### src/rtl/uart_tx_fifo_bridge_if.sv
// -----------------------------------------------------------------------------
// uart_tx_fifo_bridge_if
// CPU data-memory bus seen by the UART transmit bridge.
//
// Signals:
//   bus_addr   CPU data address (low 12 bits)
//   bus_wdata  CPU write data
//   bus_we     write strobe, qualified with bus_addr
//   bus_rdata  registered read data (driven by the peripheral)
//
// Modports:
//   master  CPU side (drives address/data/strobe, receives read data)
//   slave   peripheral side
// -----------------------------------------------------------------------------
interface uart_tx_fifo_bridge_if;
    logic [11:0] bus_addr;
    logic [15:0] bus_wdata;
    logic        bus_we;
    logic [15:0] bus_rdata;

    modport master (
        output bus_addr,
        output bus_wdata,
        output bus_we,
        input  bus_rdata
    );

    modport slave (
        input  bus_addr,
        input  bus_wdata,
        input  bus_we,
        output bus_rdata
    );
endinterface

### src/rtl/uart_tx_fifo_bridge.sv
// -----------------------------------------------------------------------------
// uart_tx_fifo_bridge
// Memory-mapped UART transmitter. CPU writes to the data word are queued in a
// circular FIFO and serialised back-to-back; the status word reports FIFO
// level, not_full, idle and a sticky overflow flag.
//
// Address map (relative to BASE_ADDR):
//   +0  status  read : {level[7:0], 5'b0, overflow, idle, not_full}
//               write: bit2 = 1 clears overflow
//   +1  data    write: push bus_wdata[DATA_BITS-1:0]; read: 0
//
// Ports:
//   clock   single clock
//   n_rst   synchronous active-low reset
//   bus     uart_tx_fifo_bridge_if.slave (addr / wdata / we / rdata)
//   tx      serial output, idle high (registered)
//   busy    FIFO non-empty or frame in progress (registered)
// -----------------------------------------------------------------------------
module uart_tx_fifo_bridge #(
    parameter logic [11:0] BASE_ADDR    = 12'h800,
    parameter int          FIFO_DEPTH   = 8,
    parameter int          CLKS_PER_BIT = 434,
    parameter int          DATA_BITS    = 8,
    parameter int          PARITY       = 0,
    parameter int          STOP_BITS    = 1
) (
    input  logic                        clock,
    input  logic                        n_rst,
    uart_tx_fifo_bridge_if.slave        bus,
    output logic                        tx,
    output logic                        busy
);

    localparam int          PTR_W     = $clog2(FIFO_DEPTH);
    localparam int          LVL_W     = PTR_W + 1;
    localparam int          BAUD_W    = $clog2(CLKS_PER_BIT);
    localparam int          BIT_W     = 3;
    localparam logic [11:0] DATA_ADDR = BASE_ADDR + 12'd1;

    typedef enum logic [2:0] {
        S_IDLE,
        S_START,
        S_DATA,
        S_PARITY,
        S_STOP
    } state_t;

    state_t                 r_state;
    state_t                 w_state_next;

    logic [DATA_BITS-1:0]   r_mem [FIFO_DEPTH];
    logic [PTR_W-1:0]       r_wr_ptr;
    logic [PTR_W-1:0]       r_rd_ptr;
    logic [LVL_W-1:0]       r_level;
    logic                   r_overflow;

    logic [BAUD_W-1:0]      r_baud_cnt;
    logic [BIT_W-1:0]       r_bit_cnt;
    logic [DATA_BITS-1:0]   r_shift;
    logic                   r_parity;

    logic                   r_tx;
    logic                   r_busy;
    logic [15:0]            r_rdata;

    logic                   w_wr_data;
    logic                   w_wr_status;
    logic                   w_empty;
    logic                   w_full;
    logic                   w_idle;
    logic                   w_push;
    logic                   w_pop;
    logic                   w_ovf_set;
    logic                   w_baud_last;
    logic                   w_stop_last;
    logic                   w_tx;
    logic [DATA_BITS-1:0]   w_head;
    logic [15:0]            w_status;
    logic                   w_unused_wdata;

    // ------------------------------------------------------------------
    // Bus decode and FIFO flags
    // ------------------------------------------------------------------
    assign w_wr_data   = bus.bus_we && (bus.bus_addr == DATA_ADDR);
    assign w_wr_status = bus.bus_we && (bus.bus_addr == BASE_ADDR);
    assign w_empty     = (r_level == '0);
    assign w_full      = (r_level == LVL_W'(FIFO_DEPTH));
    assign w_idle      = w_empty && (r_state == S_IDLE);
    assign w_head      = r_mem[r_rd_ptr];

    // A push into a full FIFO still fits when the serializer pops that cycle.
    assign w_push      = w_wr_data && (!w_full || w_pop);
    assign w_ovf_set   = w_wr_data && w_full && !w_pop;

    // Only the low DATA_BITS and bit 2 of the write data carry meaning.
    assign w_unused_wdata = ^bus.bus_wdata;

    // ------------------------------------------------------------------
    // Serializer FSM: state register
    // ------------------------------------------------------------------
    // NOTE: sequential state uses non-blocking assignments so every register
    // samples the pre-edge value of its inputs regardless of process order.
    always_ff @(posedge clock) begin
        if (!n_rst) begin
            r_state <= S_IDLE;
        end else begin
            r_state <= w_state_next;
        end
    end

    assign w_baud_last = (r_baud_cnt == BAUD_W'(CLKS_PER_BIT - 1));
    assign w_stop_last = (r_state == S_STOP) && w_baud_last
                         && (r_bit_cnt == BIT_W'(STOP_BITS - 1));

    // ------------------------------------------------------------------
    // Serializer FSM: next-state logic
    // ------------------------------------------------------------------
    // NOTE: every combinational output gets a default first so no path
    // through the case leaves it unassigned (which would infer a latch).
    always_comb begin
        w_state_next = r_state;
        case (r_state)
            S_IDLE:   if (!w_empty) w_state_next = S_START;
            S_START:  if (w_baud_last) w_state_next = S_DATA;
            S_DATA:   if (w_baud_last && (r_bit_cnt == BIT_W'(DATA_BITS - 1)))
                          w_state_next = (PARITY != 0) ? S_PARITY : S_STOP;
            S_PARITY: if (w_baud_last) w_state_next = S_STOP;
            // Back-to-back: the next queued byte starts without an idle gap.
            S_STOP:   if (w_stop_last)
                          w_state_next = w_empty ? S_IDLE : S_START;
            default:  w_state_next = S_IDLE;
        endcase
    end

    // ------------------------------------------------------------------
    // Serializer FSM: outputs (line level and FIFO pop)
    // ------------------------------------------------------------------
    always_comb begin
        w_tx  = 1'b1;
        w_pop = 1'b0;
        case (r_state)
            S_IDLE:   w_pop = !w_empty;
            S_START:  w_tx  = 1'b0;
            S_DATA:   w_tx  = r_shift[0];
            S_PARITY: w_tx  = r_parity;
            S_STOP:   w_pop = w_stop_last && !w_empty;
            default:  ;
        endcase
    end

    // ------------------------------------------------------------------
    // Bit timing: both counters restart on every state entry and stay
    // cleared while idle.
    // ------------------------------------------------------------------
    always_ff @(posedge clock) begin
        if (!n_rst) begin
            r_baud_cnt <= '0;
            r_bit_cnt  <= '0;
        end else if ((w_state_next != r_state) || (r_state == S_IDLE)) begin
            r_baud_cnt <= '0;
            r_bit_cnt  <= '0;
        end else if (w_baud_last) begin
            r_baud_cnt <= '0;
            r_bit_cnt  <= r_bit_cnt + BIT_W'(1);
        end else begin
            r_baud_cnt <= r_baud_cnt + BAUD_W'(1);
        end
    end

    // Shift register loaded on pop; parity is precomputed from the whole
    // character so the PARITY state just replays it.
    always_ff @(posedge clock) begin
        if (!n_rst) begin
            r_shift  <= '0;
            r_parity <= 1'b0;
        end else if (w_pop) begin
            r_shift  <= w_head;
            r_parity <= (PARITY == 1) ? ~(^w_head) : (^w_head);
        end else if ((r_state == S_DATA) && w_baud_last) begin
            r_shift  <= r_shift >> 1;
        end
    end

    // ------------------------------------------------------------------
    // FIFO storage
    // ------------------------------------------------------------------
    // NOTE: the storage array has no reset; emptiness is defined by the
    // pointers and level, so stale contents are never observed.
    always_ff @(posedge clock) begin
        if (w_push) begin
            r_mem[r_wr_ptr] <= bus.bus_wdata[DATA_BITS-1:0];
        end
    end

    // Pointers wrap naturally because FIFO_DEPTH is a power of two.
    always_ff @(posedge clock) begin
        if (!n_rst) begin
            r_wr_ptr <= '0;
            r_rd_ptr <= '0;
            r_level  <= '0;
        end else begin
            if (w_push) r_wr_ptr <= r_wr_ptr + PTR_W'(1);
            if (w_pop)  r_rd_ptr <= r_rd_ptr + PTR_W'(1);
            case ({w_push, w_pop})
                2'b10:   r_level <= r_level + LVL_W'(1);
                2'b01:   r_level <= r_level - LVL_W'(1);
                default: ;
            endcase
        end
    end

    // Sticky overflow; a new overflow in the clearing cycle takes priority.
    always_ff @(posedge clock) begin
        if (!n_rst) begin
            r_overflow <= 1'b0;
        end else if (w_ovf_set) begin
            r_overflow <= 1'b1;
        end else if (w_wr_status && bus.bus_wdata[2]) begin
            r_overflow <= 1'b0;
        end
    end

    // ------------------------------------------------------------------
    // Registered outputs
    // ------------------------------------------------------------------
    assign w_status = {8'(r_level), 5'b0, r_overflow, w_idle, ~w_full};

    always_ff @(posedge clock) begin
        if (!n_rst) begin
            r_rdata <= '0;
        end else if (bus.bus_addr == BASE_ADDR) begin
            r_rdata <= w_status;
        end else begin
            r_rdata <= '0;
        end
    end

    // busy uses the current level (so it trails a push by one edge) and the
    // next state (so it drops on the same edge IDLE is re-entered).
    always_ff @(posedge clock) begin
        if (!n_rst) begin
            r_tx   <= 1'b1;
            r_busy <= 1'b0;
        end else begin
            r_tx   <= w_tx;
            r_busy <= !w_empty || (w_state_next != S_IDLE);
        end
    end

    assign bus.bus_rdata = r_rdata;
    assign tx            = r_tx;
    assign busy          = r_busy;

endmodule

### src/flat_wrapper.sv
// flat-port wrapper written by rule: the top's interface ports become plain ports
module uart_tx_fifo_bridge_flat 
#(
    parameter logic [11:0] BASE_ADDR    = 12'h800,
    parameter int          FIFO_DEPTH   = 8,
    parameter int          CLKS_PER_BIT = 434,
    parameter int          DATA_BITS    = 8,
    parameter int          PARITY       = 0,
    parameter int          STOP_BITS    = 1
)
  (clock, n_rst, tx, busy, bus_bus_addr, bus_bus_wdata, bus_bus_we, bus_bus_rdata);
  uart_tx_fifo_bridge_if bus_i ();
  input  logic clock;
  input  logic n_rst;
  output logic tx;
  output logic busy;
  input wire logic [$bits(bus_i.bus_addr)-1:0] bus_bus_addr;
  input wire logic [$bits(bus_i.bus_wdata)-1:0] bus_bus_wdata;
  input wire logic [$bits(bus_i.bus_we)-1:0] bus_bus_we;
  output wire logic [$bits(bus_i.bus_rdata)-1:0] bus_bus_rdata;
  assign bus_i.bus_addr = bus_bus_addr;
  assign bus_i.bus_wdata = bus_bus_wdata;
  assign bus_i.bus_we = bus_bus_we;
  assign bus_bus_rdata = bus_i.bus_rdata;
  uart_tx_fifo_bridge #(.BASE_ADDR(BASE_ADDR), .FIFO_DEPTH(FIFO_DEPTH), .CLKS_PER_BIT(CLKS_PER_BIT), .DATA_BITS(DATA_BITS), .PARITY(PARITY), .STOP_BITS(STOP_BITS)) u_core (.clock(clock), .n_rst(n_rst), .bus(bus_i), .tx(tx), .busy(busy));
endmodule
### config.mk
export PLATFORM = ihp-sg13g2
export DESIGN_NAME = uart_tx_fifo_bridge_flat
export DESIGN_NICKNAME = d
export VERILOG_FILES = /design/src/rtl/uart_tx_fifo_bridge_if.sv /design/src/rtl/uart_tx_fifo_bridge.sv /design/src/flat_wrapper.sv
export SDC_FILE = /design/constraint.sdc
export NUM_CORES = 1
export LEC_CHECK = 0
export BUFFER_PORTS_ARGS = -buffer_cell sg13g2_buf_4
export CORE_ASPECT_RATIO = 0.5
export CORE_MARGIN = 17
export CORE_UTILIZATION = 59
export DETAILED_ROUTE_END_ITERATION = 7
export PLACE_DENSITY = 0.81
export SYNTH_ARGS = -nofsm -noshare
export SYNTH_HDL_FRONTEND = slang
export SYNTH_SLANG_ARGS = --single-unit
### constraint.sdc
create_clock -name clock -period 1.9 [get_ports clock]
set_input_delay 0.285 -clock clock [delete_from_list [all_inputs] [get_ports clock]]
set_output_delay 0.285 -clock clock [all_outputs]
set_load 0.05 [all_outputs]
* Word-level counts from Yosys, hierarchy flattened
Memory sizes are Yosys's and may differ from the RTL's. A register that Yosys moved wholly into a read port is not among the register bits.
Cells that the tools add are included.
** Operators by class
- Add/sub/neg operators :: 6
- $mul :: 0
- Div/mod/pow operators :: 0
- Magnitude comparators :: 0
- Equality and inequality tests :: 12
- Shifts and indexed selects :: 0
- Muxes and demuxes :: 18
- Bitwise logic cells :: 2
- Reductions and logical operators :: 29
** Operators by type and width (count)
- $eq 12x12->1 const B :: 2
- $mux 3 :: 7
- $mux 8 :: 2
- $pmux 3 s5 :: 1
- $logic_and 1x1->1 :: 12
- $add 3x1->3 const B :: 3
- $add 9x1->9 const B :: 1
- $eq 9x9->1 const B :: 1
- $pmux 4 s2 :: 1
- $reduce_xor 8->1 :: 1
- $eq 3x2->1 const B :: 2
- $eq 3x3->1 const B :: 2
- $logic_not 3->1 :: 2
- $reduce_bool 2->1 :: 3
- $mux 1 :: 5
- $add 4x1->4 const B :: 1
- $eq 4x4->1 const B :: 1
- $logic_not 4->1 :: 1
- $sub 4x1->4 const B :: 1
- $eq 3x1->1 const B :: 1
- $logic_not 1->1 :: 3
- $logic_or 1x1->1 :: 3
- $ne 3x3->1 :: 1
- $pmux 1 s3 :: 1
- 8 further kinds :: 9
** Storage, ports and cells
- Register bits :: 53
- Bits in latches :: 0
- RAM bits :: 64
- ROM bits :: 0
- Input bits :: 31
- Output and inout port bits :: 18
- Word-level logic and storage cells :: 81
- Memories :: 1
** Memory list
- u_core.r_mem :: words 8, width 8, rd ports 1, clocked after memory_dff 1, write ports 1, RTL line uart_tx_fifo_bridge.sv:51 : logic [DATA_BITS-1:0] r_mem [FIFO_DEPTH];

* Logic depth before layout (Yosys ltp)
- Depth in word-level cells :: 9
- Mapped depth :: 11

* Worst setup path after synthesis
OpenSTA, ideal clock, no wires.
- Path type :: register to register
- Start point :: register u_core.r_baud_cnt[1]
- End point :: memory u_core.r_mem[2][2]
- Library setup time :: 0.122 ns
- Data arrival time :: 1.370 ns
- Data required time :: 1.778 ns
- Setup slack :: 0.408 ns
- Cell stages (with the launch flop) :: 11
- Buffers on the path :: 3
- Clock period less this slack :: 1.492 ns
- Cells stage by stage :: dfrbpq_1 -> nor3_2 -> and4_1 -> buf_8 -> a21o_2 -> buf_8 -> a21oi_2 -> or4_1 -> nor3_2 -> buf_8 -> mux2_1
** On the way
- Longest elaborated chain between the ends :: 9
** Ends and longest elaborated chain
- from (decl) :: RTL line uart_tx_fifo_bridge.sv:57 : logic [BAUD_W-1:0] r_baud_cnt;
- from (signal assigned) :: RTL line uart_tx_fifo_bridge.sv:166 : r_baud_cnt <= r_baud_cnt + BAUD_W'(1);
- $eq 9x9->1 :: RTL line uart_tx_fifo_bridge.sv:111 : assign w_baud_last = (r_baud_cnt == BAUD_W'(CLKS_PER_BIT - 1));
- $logic_and 1x1->1 :: RTL line uart_tx_fifo_bridge.sv:112 : assign w_stop_last = (r_state == S_STOP) && w_baud_last
- $logic_and 1x1->1 :: RTL line uart_tx_fifo_bridge.sv:113 : && (r_bit_cnt == BIT_W'(STOP_BITS - 1));
- $logic_and 1x1->1 :: RTL line uart_tx_fifo_bridge.sv:146 : S_STOP: w_pop = w_stop_last && !w_empty;
- $pmux 1 s2 :: RTL line uart_tx_fifo_bridge.sv:141 : case (r_state)
- $logic_or 1x1->1 :: RTL line uart_tx_fifo_bridge.sv:92 : assign w_push = w_wr_data && (!w_full || w_pop);
- $logic_and 1x1->1 :: RTL line uart_tx_fifo_bridge.sv:92
- $mux 1 :: RTL line uart_tx_fifo_bridge.sv:190 : if (w_push) begin
- $mux 1 (implied by the code) :: RTL line uart_tx_fifo_bridge.sv:191 : r_mem[r_wr_ptr] <= bus.bus_wdata[DATA_BITS-1:0];
- to (decl) :: RTL line uart_tx_fifo_bridge.sv:51
No other way between the ends.

* Final worst setup path
- Start point :: register u_core.r_baud_cnt[1]
- End point :: memory u_core.r_mem[7][1]
The elaborated chain is that of the path after synthesis.

==> metrics <==
status=finished, violations left; failing checks=fanout limit; Reg clk slew, reported paths=0.03 ns; combinational share of power=0.115; htree depth=4; MaxCap Viol Count=0; family with the most delay on the worst path=simple AND/OR/NAND/NOR gates; Initial Util=0.608; min cycle time layout=1.67 ns; FF+latch count, synth=111; DP Area=approximately 11,000 µm²; cell area power density=488 nW/µm²; most frequent cell after synthesis=dfrbpq_1; Metal4 routed WL=373 µm; worst path cell trace=nor3_2 -> and4_1 -> a21o_2 -> a21o_2 -> and3_1 -> nand3_1 -> buf_1 -> mux2_1; Synth area leaders=dfrbpq_1 (53%), mux2_1 (15%), mux4_1 (5.2%); top-area cell type share of the netlist area=0.529; Port Buf Inserts=31; Primary FF master, synth=dfrbpq_1; initial antenna violation count=0; CP most frequent cell=a21o_2; die footprint=roughly 28,000 µm²; root buf cell=buf_8; max incr delay on CP=approximately 0.21 ns; Crit. Startpoint=u_core.r_baud_cnt[1]$_SDFF_PP0_; drt pass-1 iters=4; die height=roughly 130 µm; IO Count=49; Int Power=4.87 mW; global-route wire length before repair=24.9 mm; Clk pwr share=0.323; HP Class=input pin to register; n_taps=0; wire per inst=24.7 µm; Pleak=between 300 and 400 nW; Synth area leader=dfrbpq_1; Final period util=0.877; Routed WL=15.7 mm; Setup TNS=0 ns; Hold Startpoint=n_rst; crit path buf inv count=1; top cells by count, synth=dfrbpq_1 (111), mux2_1 (87), nor2_1 (39); slew margin rel.=0.814; number of hold buffers added after CTS=0; endpoints failing setup=0; Net Sw Power=1.05 mW; largest net degree at the start of global routing=17; worst-path fanout max=6; hpwl dp=around 11 mm; Worst R2R End=u_core.r_mem[7][1]$_DFFE_PP_; Post-Syn Area=approximately 10,000 µm²; via/cell ratio=5.76; hold path cells=3; clock skew=0.00642 ns; worst slew pin tran=0.466 ns; sequential share of the synthesized area=0.529; Final Hold Viols=0; syn_area_per_cell=21.2 µm²; Crit path arrival time=between 1.5 and 2 ns; Core ar.=16,900 µm²; CTS tree=built; clock insertion delay at the later pin of the skew report=0.30 ns; max-fanout violation count=1; share of cells above drive strength 1=0.104; initial drt markers=192; drc violations=0; WP data required=2.09 ns; vias in the first global route=3,769; synth warn=1; FF-to-FF Start=u_core.r_baud_cnt[1]$_SDFF_PP0_; antenna diode count=0; hold path endpoint=u_core.busy$_SDFF_PN0_; Max Slew Vio Count=0; Nets=666; row count=24; Metal3 Wirelength=6.94 mm; grt ovf=0; R2R setup slack=between 0.2 and 0.25 ns; Post-Layout Inst Area=12,100 µm²; Synth Instances=just under 500; endpoint type of the worst setup path=register; FMAX=600 MHz; via count=3,655; area delta synth->final=18.0%; Seq pwr share=0.562; R2R cell count=8; RSZ-0062 raised after global routing=false; CP startpoint kind=register; Num CTS Buffers=17; GRT Util Overall=0.0780; deepest clock path buffer count=2; slowest stage cell, crit path=dfrbpq_1; wl on Metal2=8.34 mm; Netlist cell types=34; gpl congestion=0.447; Sw Ratio=0.177; Post-DRT Antenna Nets=0; total clock sinks=111; worst setup path class=register to register; die width=221 µm; Max VDD drop=5.49 mV
## cell families after synthesis
| logic type | Yosys count | share of synthesized area |
|---|---|---|
| buffers and inverters | 59 | 0.0512 |
| and+or+nand+nor | 122 | 0.108 |
| xor gates and xnor gates | 42 | 0.0594 |
| AOI/OAI and AO/OA | 47 | 0.0454 |
| DFF | 111 | 0.529 |
| muxes | 101 | 0.206 |
| other | 2 | 0.00141 |
## power by group through the flow
stage,Combinational [mW],Clock (mW),Sequential [mW]
6_report,0.677,1.91,3.32
5_1_grt,0.740,2.02,3.33
4_1_cts,0.667,1.94,3.32
3_5_place_dp,0.661,0,3.35
3_3_place_gp,0.652,0,3.35
2_1_floorplan,0.541,0,3.34
## per-stage QoR
step	hold slack (ns)	worst slack, ns	util	total power [mW]	cells
6_report	0.158	0.234	0.717	5.91	634
5_1_grt	0.137	0.0921	0.717	6.10	634
4_1_cts	0.148	0.187	0.717	5.92	634
3_5_place_dp	0.268	0.0764	0.672	4.01	616
3_3_place_gp	0.267	0.168	0.672	4.00	616
2_1_floorplan	0.256	0.408	-	3.88	602
## flip-flops by register name (all words and copies together), names as in the netlist, named ones only
signal / count
u_core.r_mem: 64
u_core.r_baud_cnt: 9
u_core.r_shift: 8
u_core.bus.bus_rdata: 7
u_core.r_level: 4
u_core.r_bit_cnt: 3
u_core.r_rd_ptr: 3
u_core.r_state: 3
u_core.r_wr_ptr: 3
u_core.busy: 1
u_core.r_overflow: 1
u_core.r_parity: 1
u_core.tx: 1
## per-layer routing
| layer | global-route usage | part of all wire | up-vias |
|---|---|---|---|
| Metal2 | 0.197 | 0.53 | 1630 |
| Metal5 | 0 | 0.00045 | - |
| Metal3 | 0.124 | 0.44 | 64 |
| Metal1 | - | - | 1959 |
| Metal4 | 0 | 0.024 | 2 |
## layout by cell type, fill, tap and decap left out, types with 11 or more instances in the layout
cell type / instances
mux2_1: 87
nand2_1: 17
buf_4: 32
buf_16: 16
nand3_1: 15
mux4_1: 14
dfrbpq_1: 111
a21oi_1: 26
nor2_1: 39
inv_1: 11
buf_1: 24
xor2_1: 14
tiehi: 111
xnor2_1: 28
## final cells by class
class	count	area [µm²]
clock buffer	17	749
inverter	10	54.4
clock inverter	1	5.44
tie	120	871
multi-input combinational	312	4300
timing repair buffer	63	702
sequential	111	5440
fill	708	4780
## worst max-delay path by stage
stage | to | slack (ns) | cells past startpoint
2_1_floorplan | u_core.r_mem[2][2]$_DFFE_PP_ | 0.41 | 10
3_3_place_gp | u_core.r_mem[7][1]$_DFFE_PP_ | 0.17 | 8
3_5_place_dp | u_core.r_mem[7][1]$_DFFE_PP_ | 0.08 | 8
4_1_cts | u_core.r_shift[1]$_SDFFE_PN0P_ | 0.19 | 9
5_1_grt | u_core.r_mem[7][1]$_DFFE_PP_ | 0.09 | 8
6_report | u_core.r_mem[7][1]$_DFFE_PP_ | 0.23 | 8
## tightest hold or removal path, cell delays in order
cell	delay, ns
buf_4	0.08
o21ai_1	0.04
inv_1	0.03
## repair_timing
item,CTS,global route
resized for setup,0,1
endpoints found under the hold margin,0,0
setup buffers,0,0
setup endpoints to repair,0,7
(Power assumes the default switching activity.)
